--- src/rtl/uop_decode.sv ---
`default_nettype none
// ============================================================================
// Module      : uop_decode
// Description : Two-wide decode stage with physical destination register
//               allocation from a circular freelist and branch checkpoints.
// Revision    : 1.0
// ============================================================================
module uop_decode #(
  parameter int NUM_PREGS              = 64,
  parameter int MAX_PREDICT_DEPTH_BITS = 2,
  parameter int ARCH_REGS              = 32,
  localparam int PREG_W                = $clog2(NUM_PREGS),
  localparam int TAG_W                 = MAX_PREDICT_DEPTH_BITS,
  localparam int INS_W                 = 32 + TAG_W,
  localparam int DEC_W                 = 33 + TAG_W
) (
  input  logic              clk,
  input  logic              reset,
  input  logic              clear,
  input  logic              prev_valid,
  input  logic              enabled,
  input  logic              next_enabled,
  input  logic              next_stalled,
  output logic              stalled,
  output logic              valid,
  input  logic [INS_W-1:0]  instruction_1,
  input  logic [INS_W-1:0]  instruction_2,
  output logic [DEC_W-1:0]  decoded_1,
  output logic [DEC_W-1:0]  decoded_2,
  output logic [PREG_W-1:0] preg1,
  output logic [PREG_W-1:0] preg2,
  output logic [1:0]        num_execute,
  input  logic              branch_shootdown,
  input  logic [TAG_W-1:0]  shootdown_branch_tag,
  input  logic              free1,
  input  logic              free2,
  input  logic [PREG_W-1:0] free1_addr,
  input  logic [PREG_W-1:0] free2_addr
);

  localparam int FL_DEPTH = NUM_PREGS - ARCH_REGS;
  localparam int FL_IDX   = $clog2(FL_DEPTH);
  localparam int PTR_W    = FL_IDX + 1;
  localparam int NUM_TAGS = 2 ** TAG_W;
  localparam int HD_BIT   = TAG_W;
  localparam int BR_BIT   = TAG_W + 29;
  localparam int RS_LO    = BR_BIT + 1;

  // Packed layout: {is_noop, rs_station, is_branch, rd, rs1, rs2, imm, has_dest, branch_tag}
  function automatic logic [DEC_W-1:0] decode(input logic [INS_W-1:0] ins);
    logic [3:0] op;
    logic [4:0] rd;
    logic       noop;
    logic       br;
    logic       dest;
    logic [1:0] rs;
    op   = ins[INS_W-1 -: 4];
    rd   = ins[TAG_W+27 -: 5];
    noop = 1'b0;
    br   = 1'b0;
    dest = 1'b0;
    rs   = 2'd0;
    case (op)
      4'd1, 4'd2, 4'd3, 4'd4, 4'd5, 4'd6, 4'd7: begin
        rs   = 2'd1;
        dest = 1'b1;
      end
      4'd8: begin
        rs   = 2'd2;
        dest = 1'b1;
      end
      4'd9:    rs = 2'd2;
      4'd10: begin
        rs = 2'd3;
        br = 1'b1;
      end
      default: noop = 1'b1;
    endcase
    return {noop, rs, br, rd, ins[TAG_W+22 -: 5], ins[TAG_W+17 -: 5],
            ins[TAG_W+12 -: 13], dest && (rd != 5'd0), ins[TAG_W-1:0]};
  endfunction

  logic [PREG_W-1:0] fl_q [FL_DEPTH];
  logic [PTR_W-1:0]  cp_q [NUM_TAGS];
  logic [PTR_W-1:0]  head_q, head_d;
  logic [PTR_W-1:0]  tail_q, tail_d;
  logic              valid_q, valid_d;
  logic [DEC_W-1:0]  dec1_q, dec2_q;
  logic [PREG_W-1:0] preg1_q, preg2_q;
  logic [1:0]        nexec_q;

  logic [DEC_W-1:0]  w_dec1, w_dec2;
  logic              w_has1, w_has2;
  logic [1:0]        w_need;
  logic [PTR_W-1:0]  w_free_cnt;
  logic [PTR_W-1:0]  w_idx2;
  logic [PTR_W-1:0]  w_head_after;
  logic [PTR_W-1:0]  w_tail2;
  logic [PREG_W-1:0] w_p1, w_p2;
  logic [1:0]        w_nexec;
  logic              w_fire;

  assign w_dec1       = decode(instruction_1);
  assign w_dec2       = decode(instruction_2);
  assign w_has1       = w_dec1[HD_BIT];
  assign w_has2       = w_dec2[HD_BIT];
  assign w_need       = {1'b0, w_has1} + {1'b0, w_has2};
  assign w_free_cnt   = tail_q - head_q;
  assign w_idx2       = head_q + PTR_W'(w_has1);
  assign w_head_after = head_q + PTR_W'(w_need);
  assign w_tail2      = tail_q + PTR_W'(free1);
  assign w_p1         = w_has1 ? fl_q[head_q[FL_IDX-1:0]] : '0;
  assign w_p2         = w_has2 ? fl_q[w_idx2[FL_IDX-1:0]] : '0;
  assign w_nexec      = {1'b0, w_dec1[RS_LO +: 2] != 2'd0} + {1'b0, w_dec2[RS_LO +: 2] != 2'd0};

  assign stalled = (valid_q && next_stalled) || (w_free_cnt < PTR_W'(w_need)) || branch_shootdown;
  assign w_fire  = enabled && prev_valid && !clear && !branch_shootdown;

  always_comb begin
    head_d  = head_q;
    valid_d = valid_q;
    tail_d  = tail_q + PTR_W'(free1) + PTR_W'(free2);
    if (clear) begin
      valid_d = 1'b0;
    end else if (branch_shootdown) begin
      head_d  = cp_q[shootdown_branch_tag];
      valid_d = 1'b0;
    end else if (w_fire) begin
      head_d  = w_head_after;
      valid_d = 1'b1;
    end else if (next_enabled) begin
      valid_d = 1'b0;
    end
  end

  always_ff @(posedge clk) begin
    if (reset) begin
      for (int i = 0; i < FL_DEPTH; i++) fl_q[i] <= PREG_W'(ARCH_REGS + i);
      for (int t = 0; t < NUM_TAGS; t++) cp_q[t] <= '0;
      head_q  <= '0;
      tail_q  <= PTR_W'(FL_DEPTH);
      valid_q <= 1'b0;
      dec1_q  <= '0;
      dec2_q  <= '0;
      preg1_q <= '0;
      preg2_q <= '0;
      nexec_q <= '0;
    end else begin
      head_q  <= head_d;
      tail_q  <= tail_d;
      valid_q <= valid_d;
      // Freed entries land behind tail, so they are only visible to allocation next cycle.
      if (free1) fl_q[tail_q[FL_IDX-1:0]]  <= free1_addr;
      if (free2) fl_q[w_tail2[FL_IDX-1:0]] <= free2_addr;
      if (w_fire) begin
        dec1_q  <= w_dec1;
        dec2_q  <= w_dec2;
        preg1_q <= w_p1;
        preg2_q <= w_p2;
        nexec_q <= w_nexec;
        if (w_dec1[BR_BIT]) cp_q[w_dec1[TAG_W-1:0]] <= w_head_after;
        if (w_dec2[BR_BIT]) cp_q[w_dec2[TAG_W-1:0]] <= w_head_after;
      end
    end
  end

  assign valid       = valid_q;
  assign decoded_1   = dec1_q;
  assign decoded_2   = dec2_q;
  assign preg1       = preg1_q;
  assign preg2       = preg2_q;
  assign num_execute = nexec_q;

endmodule
`default_nettype wire

--- config.mk ---
export PLATFORM = ihp-sg13g2
export DESIGN_NAME = uop_decode
export DESIGN_NICKNAME = d
export VERILOG_FILES = /design/src/rtl/uop_decode.sv
export SDC_FILE = /design/constraint.sdc
export NUM_CORES = 1
export LEC_CHECK = 0
export BUFFER_PORTS_ARGS = -buffer_cell sg13g2_buf_2
export CORE_ASPECT_RATIO = 0.5
export CORE_UTILIZATION = 50
export DETAILED_ROUTE_END_ITERATION = 7
export HOLD_SLACK_MARGIN = 0.12
export PLACE_DENSITY = 0.7
export REMOVE_ABC_BUFFERS = 1
export SYNTH_ARGS = -nofsm -noshare
export SYNTH_HDL_FRONTEND = slang
export SYNTH_SLANG_ARGS = --single-unit
--- constraint.sdc ---
create_clock -name clk -period 6 [get_ports clk]
set_clock_uncertainty 0.15 [all_clocks]
set_input_delay 1.2 -clock clk [delete_from_list [all_inputs] [get_ports clk]]
set_output_delay 1.2 -clock clk [all_outputs]
set_load 0.005 [all_outputs]
* After elaboration in Yosys (flattened, before gate mapping)
Memory sizes are Yosys's and may differ from the RTL's. A register that Yosys moved wholly into a read port is not among the register bits.
Index checks and enable logic that the tools add are counted.
** Word-level totals
- Register bits after elaboration :: 97
- RAM bits :: 216
- Bits of input ports :: 92
- Output and inout port bits :: 86
- Memories :: 2
** Operators by class
- $add $sub $neg :: 7
- $lt $le $gt $ge :: 1
- Equal/unequal tests :: 20
- Muxes and demuxes :: 44
- Bitwise operators :: 1
- Reductions and logical operators :: 30
** Memory list
- fl_q :: depth 32, bits a word 6, rd ports 2, clocked after Yosys merged registers in 1, write ports 32, RTL line 83 : logic [PREG_W-1:0] fl_q [FL_DEPTH];
- cp_q :: depth 4, bits a word 6, rd ports 1, clocked after Yosys merged registers in 0, write ports 4, RTL line 84 : logic [PTR_W-1:0] cp_q [NUM_TAGS];
** Operators by type and width (number)
- two-way mux 6 bit :: 8
- == test 4 x 3 -> 1 bit, second input constant :: 8
- two-way mux 1 bit :: 28
- == test 4 bit, second input constant :: 6
- OR reduction 6 bit :: 4
- two-way mux 5 bit :: 4
- OR reduction 10 bit :: 2
- == test 4 x 2 -> 1 bit, second input constant :: 4
- OR reduction 8 bit :: 2
- OR reduction 7 bit :: 2
- adder 6 x 1 -> 6 bit :: 2
- one-hot mux 2 bit (3 select lines) :: 2
- nonzero test 5 bit :: 2
- == test 4 x 1 -> 1 bit, second input constant :: 2
- nonzero test 2 bit :: 4
- adder 6 x 2 -> 6 bit :: 1
- logical AND 1 bit :: 6
- < comparator 6 x 2 -> 1 bit :: 1
- subtractor 6 bit :: 1
- adder 5 x 1 -> 5 bit :: 1
- adder 1 x 1 -> 2 bit :: 2
- two-way mux 2 bit :: 2
- OR reduction 2 bit :: 2
- OR reduction 3 bit :: 1
- other kinds (4) :: 6

* Depth between registers and ports, before layout
Gate-level depths: netlist (run 1).
- Depth in word-level cells :: 10
- Depth in mapped cells :: 14
- Depth with buffers taken out :: 9

* Worst setup path after synthesis (run 1)
Ideal clock, no wire load.
- Path kind :: in2out
- Start point :: input instruction_1[32]
- End point :: output stalled
- Arrival :: 2129 ps
- Data required time :: 4650 ps
- Setup slack :: 2521 ps
- Stages :: 8
- Cell sequence :: buf_8 nor3_2 xnor2_1 buf_8 a22oi_1 or3_1 and2_1 o21ai_1
** On the way
- Cells in the longest elaborated chain, start to end :: 8
** Ends and longest elaborated chain
- start: declaration :: RTL line 26 : input logic [INS_W-1:0] instruction_1,
- == test 4 bit (tied with other cells) :: RTL line 63 : case (op)
- OR reduction 8 bit (no source line) (*)
- two-way mux 1 bit (*) :: RTL line 63
- logical AND 1 bit (*) :: RTL line 80 : ins[TAG_W+12 -: 13], dest && (rd != 5'd0), ins[TAG_W-1:0]};
- adder 1 x 1 -> 2 bit (*) :: RTL line 107 : assign w_need = {1'b0, w_has1} + {1'b0, w_has2};
- < comparator 6 x 2 -> 1 bit (*) :: RTL line 116 : assign stalled = (valid_q && next_stalled) || (w_free_cnt < PTR_W'(w_need)) || branch_shootdown;
- logical OR 1 bit (*) (2 in a row) :: RTL line 116
- end: declaration :: RTL line 24 : output logic stalled,
Every way passes the cells marked *; elsewhere a longest branch is shown, timed or not.

* Worst setup path after layout (run 1)
Ends and elaborated chain as after synthesis.

==> out/qor.yml, run 1 <==
drt:
  wl_per_cell_um: 36.75
  initialDrtViolationCount: 1273
  detail_route.drc_violations: 0
  detail_route.vias_per_cell: 6.875
  postRouteAntennaNets: 0
  routed-via-count: 17680
  drtPass1Iterations: 5
  detail_route.wirelength_mm: 94.49
timing:
  timing_hold_violations_final: 0
  worstMarginPinSlew_ns: 0.7102
  rsz0062_at_grt: "no"
  final_max_slew_viol_count: 0
  finalHoldWorstSlack_ns: 0.1347
  timing.final.setup_violations: 0
  layout_worst_path_cycle_share_pct: 63.14
  fanout_violations: 0
  fin_crit_ns: 3.788
  max_freq_ghz: 0.2640
  timing.setup.tns_ns: 0
  worst_rel_slew_slack_pct: 71.68
clocking:
  cts-resized-gates: 0
  clk_latency_ns: 0.28
  htreeDepth: 3
  cts_post_setup_buffers_inserted: 0
  tritoncts_num_sinks: 318
  holdBufCountCts: 0
  clk_transition_reported_paths_ns: 0.02
  cts_inserted_buffers: 49
  cts_max_path_buffers: 3
  cts-root-buf: "sg13g2_buf_16"
  cts_tree: "built"
logic_synthesis:
  yosys_warnings: 1
  synth-seq-area-share_pct: 45.09
  synth_cell_types: 34
  yosys-top-cells-area: "sg13g2_dfrbpq_1, sg13g2_mux4_1, sg13g2_nand2_1"
  synthesis.instances: 2107
  syn-cell-area_um2: 34550
  synth-main-ff-cell: "sg13g2_dfrbpq_1"
  syn-mean-instance-area_um2: 16.40
  synth_top_area_share_pct: 45.09
  post_synthesis_cell_type_with_the_largest_combined_area: "sg13g2_dfrbpq_1"
  ys_ff_latch: 318
placed_design:
  detailedPlacementHpwl_mm: 75.38
  port_buffers: 177
  place_congestion: 0.5885
die:
  std_cell_rows: 48
  overall_die_height_um: 220.9
  ios: 178
  core_region_area_um2: 67320
  initial_utilization_pct: 51.33
  taps: 0
  fp.dieArea_um2: 89850
  dieWidth_um: 406.8
global_routing:
  grt.total_usage_pct: 13.34
  first_global_vias: 17060
  grt_pass1_wl_mm: 135.5
  congestion_overflow_gr: 0
  grt_start_max_net_pins: 9
  initial_antenna_violation_count: 0
layout:
  drive_gt1_share_pct: 9.063
  fin_nets: 2664
  signed_area_change_from_the_synthesized_netlist_to_the_final_layout_pct: 15.40
  mostFrequentLayoutCell: "sg13g2_nand2_1"
  num_antenna_cells: 0
  layout_common_cells: "sg13g2_nand2_1, sg13g2_dfrbpq_1, sg13g2_tiehi, sg13g2_buf_2"
  n_fill_cell: 3617
worst_setup_path:
  timing.reg2reg.setup_slack_ns: 3.23
  critical_path_arrival_ns: 2.44
  timing.critical_path.from_type: "primary input"
  critPathMaxFanout: 6
  cp-end-kind: "primary output"
  setup_cp_type: "in -> out"
  r2r.worst_path.cells: 10
  worst_ep_required_time_ns: 4.65
pwr:
  ir_drop_worst_vdd_v: 0.001877
  power_per_cell_area_nw_per_um2: 127.4
  static-leakage-power_nw: 1908
min_path:
  min-delay-path-class: "reg -> reg"
  hold-path-cell-count: 2
flow_run:
  timing.max_cap.violations: 0
status:
  outcome: "finished clean"
==> layout make-up <==
cell class	count	area [um^2]	share of cell area [%]
clock buffer	49	2223	5.574
clock inverter	1	7.258	0.01820
inverter	75	408.2	1.024
multi-input combinational	1468	16550	41.50
sequential	318	15580	39.07
tie	318	2308	5.788
timing repair buffer	342	2803	7.030
==> sequential cells by signal, indices dropped and copies added (netlist names), named ones only <==
register,cells
preg1,6
num_execute,2
decoded_2,35
head_q,6
valid,1
cp_q,24
preg2,6
decoded_1,35
fl_q,192
tail_q,6
==> cell families (layout without fill, tap and decap cells) <==
family	Yosys count	in the layout	share of synthesized area, %
other	1	318	0.02101
flip-flops	318	318	45.09
AO/OA/AOI/OAI	451	451	14.51
AND/OR/NAND/NOR	859	859	20.17
XOR/XNOR	28	28	1.176
multiplexers	130	130	12.03
buffers and inverters	320	467	7.006
==> through the flow <==
stage / power, mW / worst slack [ns] / util [%] / area, um^2 / std cells
after global placement: 3.241 / 2.215 / 55.92 / 37650 / 2521
after CTS: 5.067 / 2.220 / 59.23 / 39880 / 2571
after detailed placement: 3.244 / 2.141 / 55.92 / 37650 / 2521
after global routing: 5.182 / 2.101 / 59.23 / 39880 / 2571
final: 5.079 / 2.212 / 59.23 / 39880 / 2571
after floorplan: 3.080 / 1.750 / - / 34840 / 2179
==> where the power goes <==
group	internal, mW	switching, mW	total (mW)
Sequential	2.81	0.0224	2.83
Clock	1.19	0.652	1.84
Combinational	0.156	0.246	0.402
Total	4.16	0.920	5.08
==> critical path, stage by stage <==
cell            delay, ns
sg13g2_buf_2         0.08
sg13g2_nor3_2        0.25
sg13g2_xnor2_1       0.29
sg13g2_a22oi_1       0.14
sg13g2_or3_1         0.17
sg13g2_and2_1        0.10
sg13g2_o21ai_1       0.10
sg13g2_buf_2         0.10
==> per-layer routing <==
layer	vias up	track usage, %	wire length [um]
Metal5	-	0.5297	1317
Metal1	8400	-	-
Metal2	8286	29.46	41840
Metal3	927	23.26	45130
Metal4	63	0.6524	6206
==> Yosys cell counts, types with 21 or more instances <==
library cell and number:
sg13g2_mux2_1 40, sg13g2_xnor2_1 21, sg13g2_nand2b_1 27, sg13g2_inv_1 75, sg13g2_nor2_1 165, sg13g2_and2_1 22, sg13g2_buf_1 198, sg13g2_nor3_1 86
sg13g2_a221oi_1 129, sg13g2_buf_2 33, sg13g2_a22oi_1 102, sg13g2_a21oi_1 124, sg13g2_dfrbpq_1 318, sg13g2_o21ai_1 86, sg13g2_mux4_1 90, sg13g2_nand3_1 40
sg13g2_nand2_1 366, sg13g2_nor2b_1 95
==> final timing paths <==
check / start / end
max: instruction_1[32] / stalled
min reg2reg: cp_q[3][4] / cp_q[3][4]
max reg2reg: head_q[1] / preg2[3]
min: cp_q[3][4] / cp_q[3][4]
Power figures use the tool's default switching activity.
==> inputs of run 2 (changes only) <==
--- a/config.mk
+++ b/config.mk
@@ -5,6 +5,7 @@
 export SDC_FILE = /design/constraint.sdc
 export NUM_CORES = 1
 export LEC_CHECK = 0
+export ABC_AREA = 1
 export BUFFER_PORTS_ARGS = -buffer_cell sg13g2_buf_2
 export CORE_ASPECT_RATIO = 0.5
 export CORE_UTILIZATION = 50
==> constraint.sdc (replaced) <==
create_clock -name clk -period 3.86 [get_ports clk]
set_clock_uncertainty 0.15 [all_clocks]
set_input_delay 0.772 -clock clk [delete_from_list [all_inputs] [get_ports clk]]
set_output_delay 0.772 -clock clk [all_outputs]
set_load 0.005 [all_outputs]
==> run 2 against run 1 <==
Effect of this change:
- worst setup slack worse by 1.3 ns
- register-to-register slack worse by 1.8 ns
- combinational power up 91%
- power up 59%
- synthesized area down 0.16%
- highest routed layer unchanged
- largest power group unchanged
- core utilization up 0.37 points
- via count up 11%
- cell count up 18%
- design area up 0.62%
- synthesized cell count up 17%
- die area down 0.14%
==> out/qor.yml, run 2 <==
status:
  outcome: "finished clean"
layout:
  n_fill_cell: 3767  # +4.1%
  drive_gt1_share_pct: 11.02  # +2.0 points
  end_of_flow_core_utilization_pct: 59.60  # +0.37 points
  mostFrequentLayoutCell: "sg13g2_inv_1"
  signed_area_change_from_the_synthesized_netlist_to_the_final_layout_pct: 16.31
  layout_common_cells: "sg13g2_inv_1, sg13g2_o21ai_1, sg13g2_dfrbpq_1, sg13g2_tiehi"
  largest_register_ffs: 192  # unchanged
  num_antenna_cells: 0  # unchanged
  layout.cells.non_filler: 3021  # +18%
  fin_nets: 3114  # +17%
  registers.top_by_ff_count: "fl_q"
pwr:
  power_per_cell_area_nw_per_um2: 200.8  # +58%
  p_sw_mw: 1.601  # +74%
  seqPwrFrac_pct: 55.0  # -0.8 points
  static-leakage-power_nw: 1873  # -1.9%
  share_comb_of_total_power_pct: 9.5  # +1.6 points
  clkPwrFrac_pct: 35.4  # -0.9 points
  total_power_mw: 8.056  # +59%
  p_int_mw: 6.454  # +55%
  switching_power_share_of_the_total_pct: 19.87  # +1.8 points
  ir_drop_worst_vdd_v: 0.006736  # +260%
clocking:
  holdBufCountCts: 0  # unchanged
  tritoncts_num_sinks: 318  # unchanged
  cts_post_setup_buffers_inserted: 0  # unchanged
  htreeDepth: 3  # unchanged
  cts_tree: "built"
  clk_latency_ns: 0.28  # about the same
  clk_transition_reported_paths_ns: 0.03  # about the same
  cts_max_path_buffers: 3  # unchanged
  cts_inserted_buffers: 49  # unchanged
  cts-resized-gates: 0  # unchanged
  cts-root-buf: "sg13g2_buf_16"
global_routing:
  grt_start_max_net_pins: 9  # unchanged
  first_global_vias: 18660  # +9.4%
  grt.total_usage_pct: 13.95  # +0.61 points
  initial_antenna_violation_count: 0  # unchanged
  congestion_overflow_gr: 0  # unchanged
  grt_pass1_wl_mm: 142.0  # +4.8%
timing:
  rsz0062_at_grt: "no"
  timing.final.setup_violations: 0  # unchanged
  finalHoldWorstSlack_ns: 0.1375  # +0.002784 ns
  layout_worst_path_cycle_share_pct: 76.64
  worstMarginPinSlew_ns: 0.8661  # +0.1559 ns
  worst_rel_slew_slack_pct: 65.46  # -6.2 points
  fin_crit_ns: 2.958
  final_max_slew_viol_count: 0  # unchanged
  timing_hold_violations_final: 0  # unchanged
  fanout_violations: 0  # unchanged
  slack_of_the_critical_path_ns: 0.9019  # -1.310 ns
  max_freq_ghz: 0.3381
drt:
  dr_wl_metal4_mm: 8.739  # +41%
  wl_per_cell_um: 32.58  # -11%
  detail_route.vias_per_cell: 6.487  # -5.6%
  detail_route.drc_violations: 0  # unchanged
  routed-via-count: 19600  # +11%
  metal2_length_mm: 40.49  # -3.2%
  drtPass1Iterations: 8  # +3
  detail_route.wirelength_mm: 98.42  # +4.2%
  postRouteAntennaNets: 0  # unchanged
  initialDrtViolationCount: 1768  # +39%
  metal3RoutedLength_mm: 48.22  # +6.9%
die:
  ios: 178  # unchanged
  overall_die_height_um: 220.7  # about the same
  taps: 0  # unchanged
  initial_utilization_pct: 51.24  # -0.084 points
  fp.dieArea_um2: 89720  # -0.14%
  dieWidth_um: 406.5  # about the same
  core_region_area_um2: 67320  # unchanged
  std_cell_rows: 48  # unchanged
min_path:
  min-delay-path-class: "reg -> reg"
  worstHoldStart: "cp_q[3][1]"
  hold-path-cell-count: 2  # unchanged
  worst_hold_path.endpoint: "cp_q[3][1]"
logic_synthesis:
  synth_cell_types: 34  # unchanged
  synth_most_common_cell: "sg13g2_inv_1"
  post_synthesis_cell_type_with_the_largest_combined_area: "sg13g2_dfrbpq_1"
  synth-seq-area-share_pct: 45.16  # +0.073 points
  synth_top_area_share_pct: 45.16  # +0.073 points
  syn-mean-instance-area_um2: 14.02  # -14%
  yosys-top-cells-area: "sg13g2_dfrbpq_1, sg13g2_o21ai_1, sg13g2_a21oi_1"
  synth_common_cells: "sg13g2_inv_1, sg13g2_o21ai_1, sg13g2_dfrbpq_1"
  ys_ff_latch: 318  # unchanged
  syn-cell-area_um2: 34500  # -0.16%
  synthesis.instances: 2460  # +17%
  yosys_warnings: 1  # unchanged
  synth-main-ff-cell: "sg13g2_dfrbpq_1"
worst_setup_path:
  setup_cp_type: "in -> reg"
  timing.reg2reg.setup_slack_ns: 1.44  # -1.79 ns
  cp-end-kind: "flip-flop"
  timing.critical_path.from_type: "primary input"
  slowest_delay_ns: 0.36  # +0.07 ns
  cp_slowest_cell: "sg13g2_nand4_1"
  critical_path_arrival_ns: 2.96  # +0.52 ns
  worstPathCellList: "buf_2 > nor2_2 > nand3_1 > a21oi_2 > nand4_1 > nand2_2 > buf_1 > buf_2 > buf_2 > nand3_1 > nand3_1 > nand2_1 > nor2_1 > nor2_1 > nand2_1 > nand3_1 > a21oi_1"
  crit_top_cell: "sg13g2_nand3_1"
  worst_ep_required_time_ns: 3.86  # -0.79 ns
  r2r.worst_path.cells: 10  # unchanged
  r2r_start: "tail_q[0]"
  r2r_end: "fl_q[31][1]"
  critPathMaxFanout: 8  # +2
flow_run:
  timing.max_cap.violations: 0  # unchanged
placed_design:
  port_buffers: 177  # unchanged
  place_congestion: 0.6279  # +6.7%
  pre_cts_ws_ns: 0.7462  # -1.395 ns
  detailedPlacementHpwl_mm: 78.46  # +4.1%
  dp_cells: 2971  # +18%
run 2: through the flow:
| stage | TNS, ns | instance area [um^2] |
|---|---|---|
| 2_1_floorplan | -88.03 | 34710 |
| 4_1_cts | 0 | 40120 |
| 3_3_place_gp | 0 | 37890 |
| 3_5_place_dp | 0 | 37890 |
| 5_1_grt | 0 | 40120 |
| 6_report | 0 | 40120 |
run 2: logic make-up (layout without fill, tap and decap cells):
group,after synthesis,count (layout),synth area share [%]
other cells,1,318,0.02104
compound gates,809,809,23.73
simple gates,741,741,18.12
xor+xnor,15,15,0.6312
flops,318,318,45.16
mux,3,3,0.1578
buf+inv,573,817,12.18
run 2: worst max path at each step:
stage	from	to	slack, ns	cells after the start
3_5_place_dp	instruction_1[32]	preg2[2]	0.75	17
3_3_place_gp	instruction_1[32]	preg2[2]	0.81	17
2_1_floorplan	branch_shootdown	cp_q[0][2]	-1.65	11
4_1_cts	instruction_1[32]	stalled	1.02	11
6_report	instruction_1[32]	preg2[2]	0.90	17
5_1_grt	instruction_1[32]	preg2[2]	0.85	17
run 2: area by class of cell:
cell class	instances	area, um^2	area share [%]
sequential	318	15580	38.83
multi-input combinational	1568	14710	36.66
timing repair buffer	393	3179	7.923
tie	318	2308	5.752
clock buffer	49	2223	5.539
inverter	374	2117	5.277
clock inverter	1	7.258	0.01809
run 2: power by group through the flow:
| stage | sequential, mW | combinational [mW] | clock [mW] |
|---|---|---|---|
| after global routing | 4.44 | 0.828 | 2.98 |
| after detailed placement | 4.47 | 0.728 | 0 |
| after CTS | 4.43 | 0.732 | 2.87 |
| after floorplan | 4.46 | 0.402 | 0 |
| final | 4.43 | 0.769 | 2.85 |
| after global placement | 4.46 | 0.723 | 0 |
run 2: critical path, delay by kind of cell:
kind,cells,cell delay [ns]
AOI/OAI and AO/OA,2,0.24
buffers and inverters,4,0.57
and+or+nand+nor,11,1.36
run 2: layer usage:
layer | up-vias | share of wire [%] | track usage (%)
Metal5 | - | 0.98 | 0.2346
Metal4 | 80 | 8.9 | 0.8488
Metal3 | 1169 | 49 | 25.02
Metal2 | 8958 | 41 | 30.17
Metal1 | 9390 | - | -
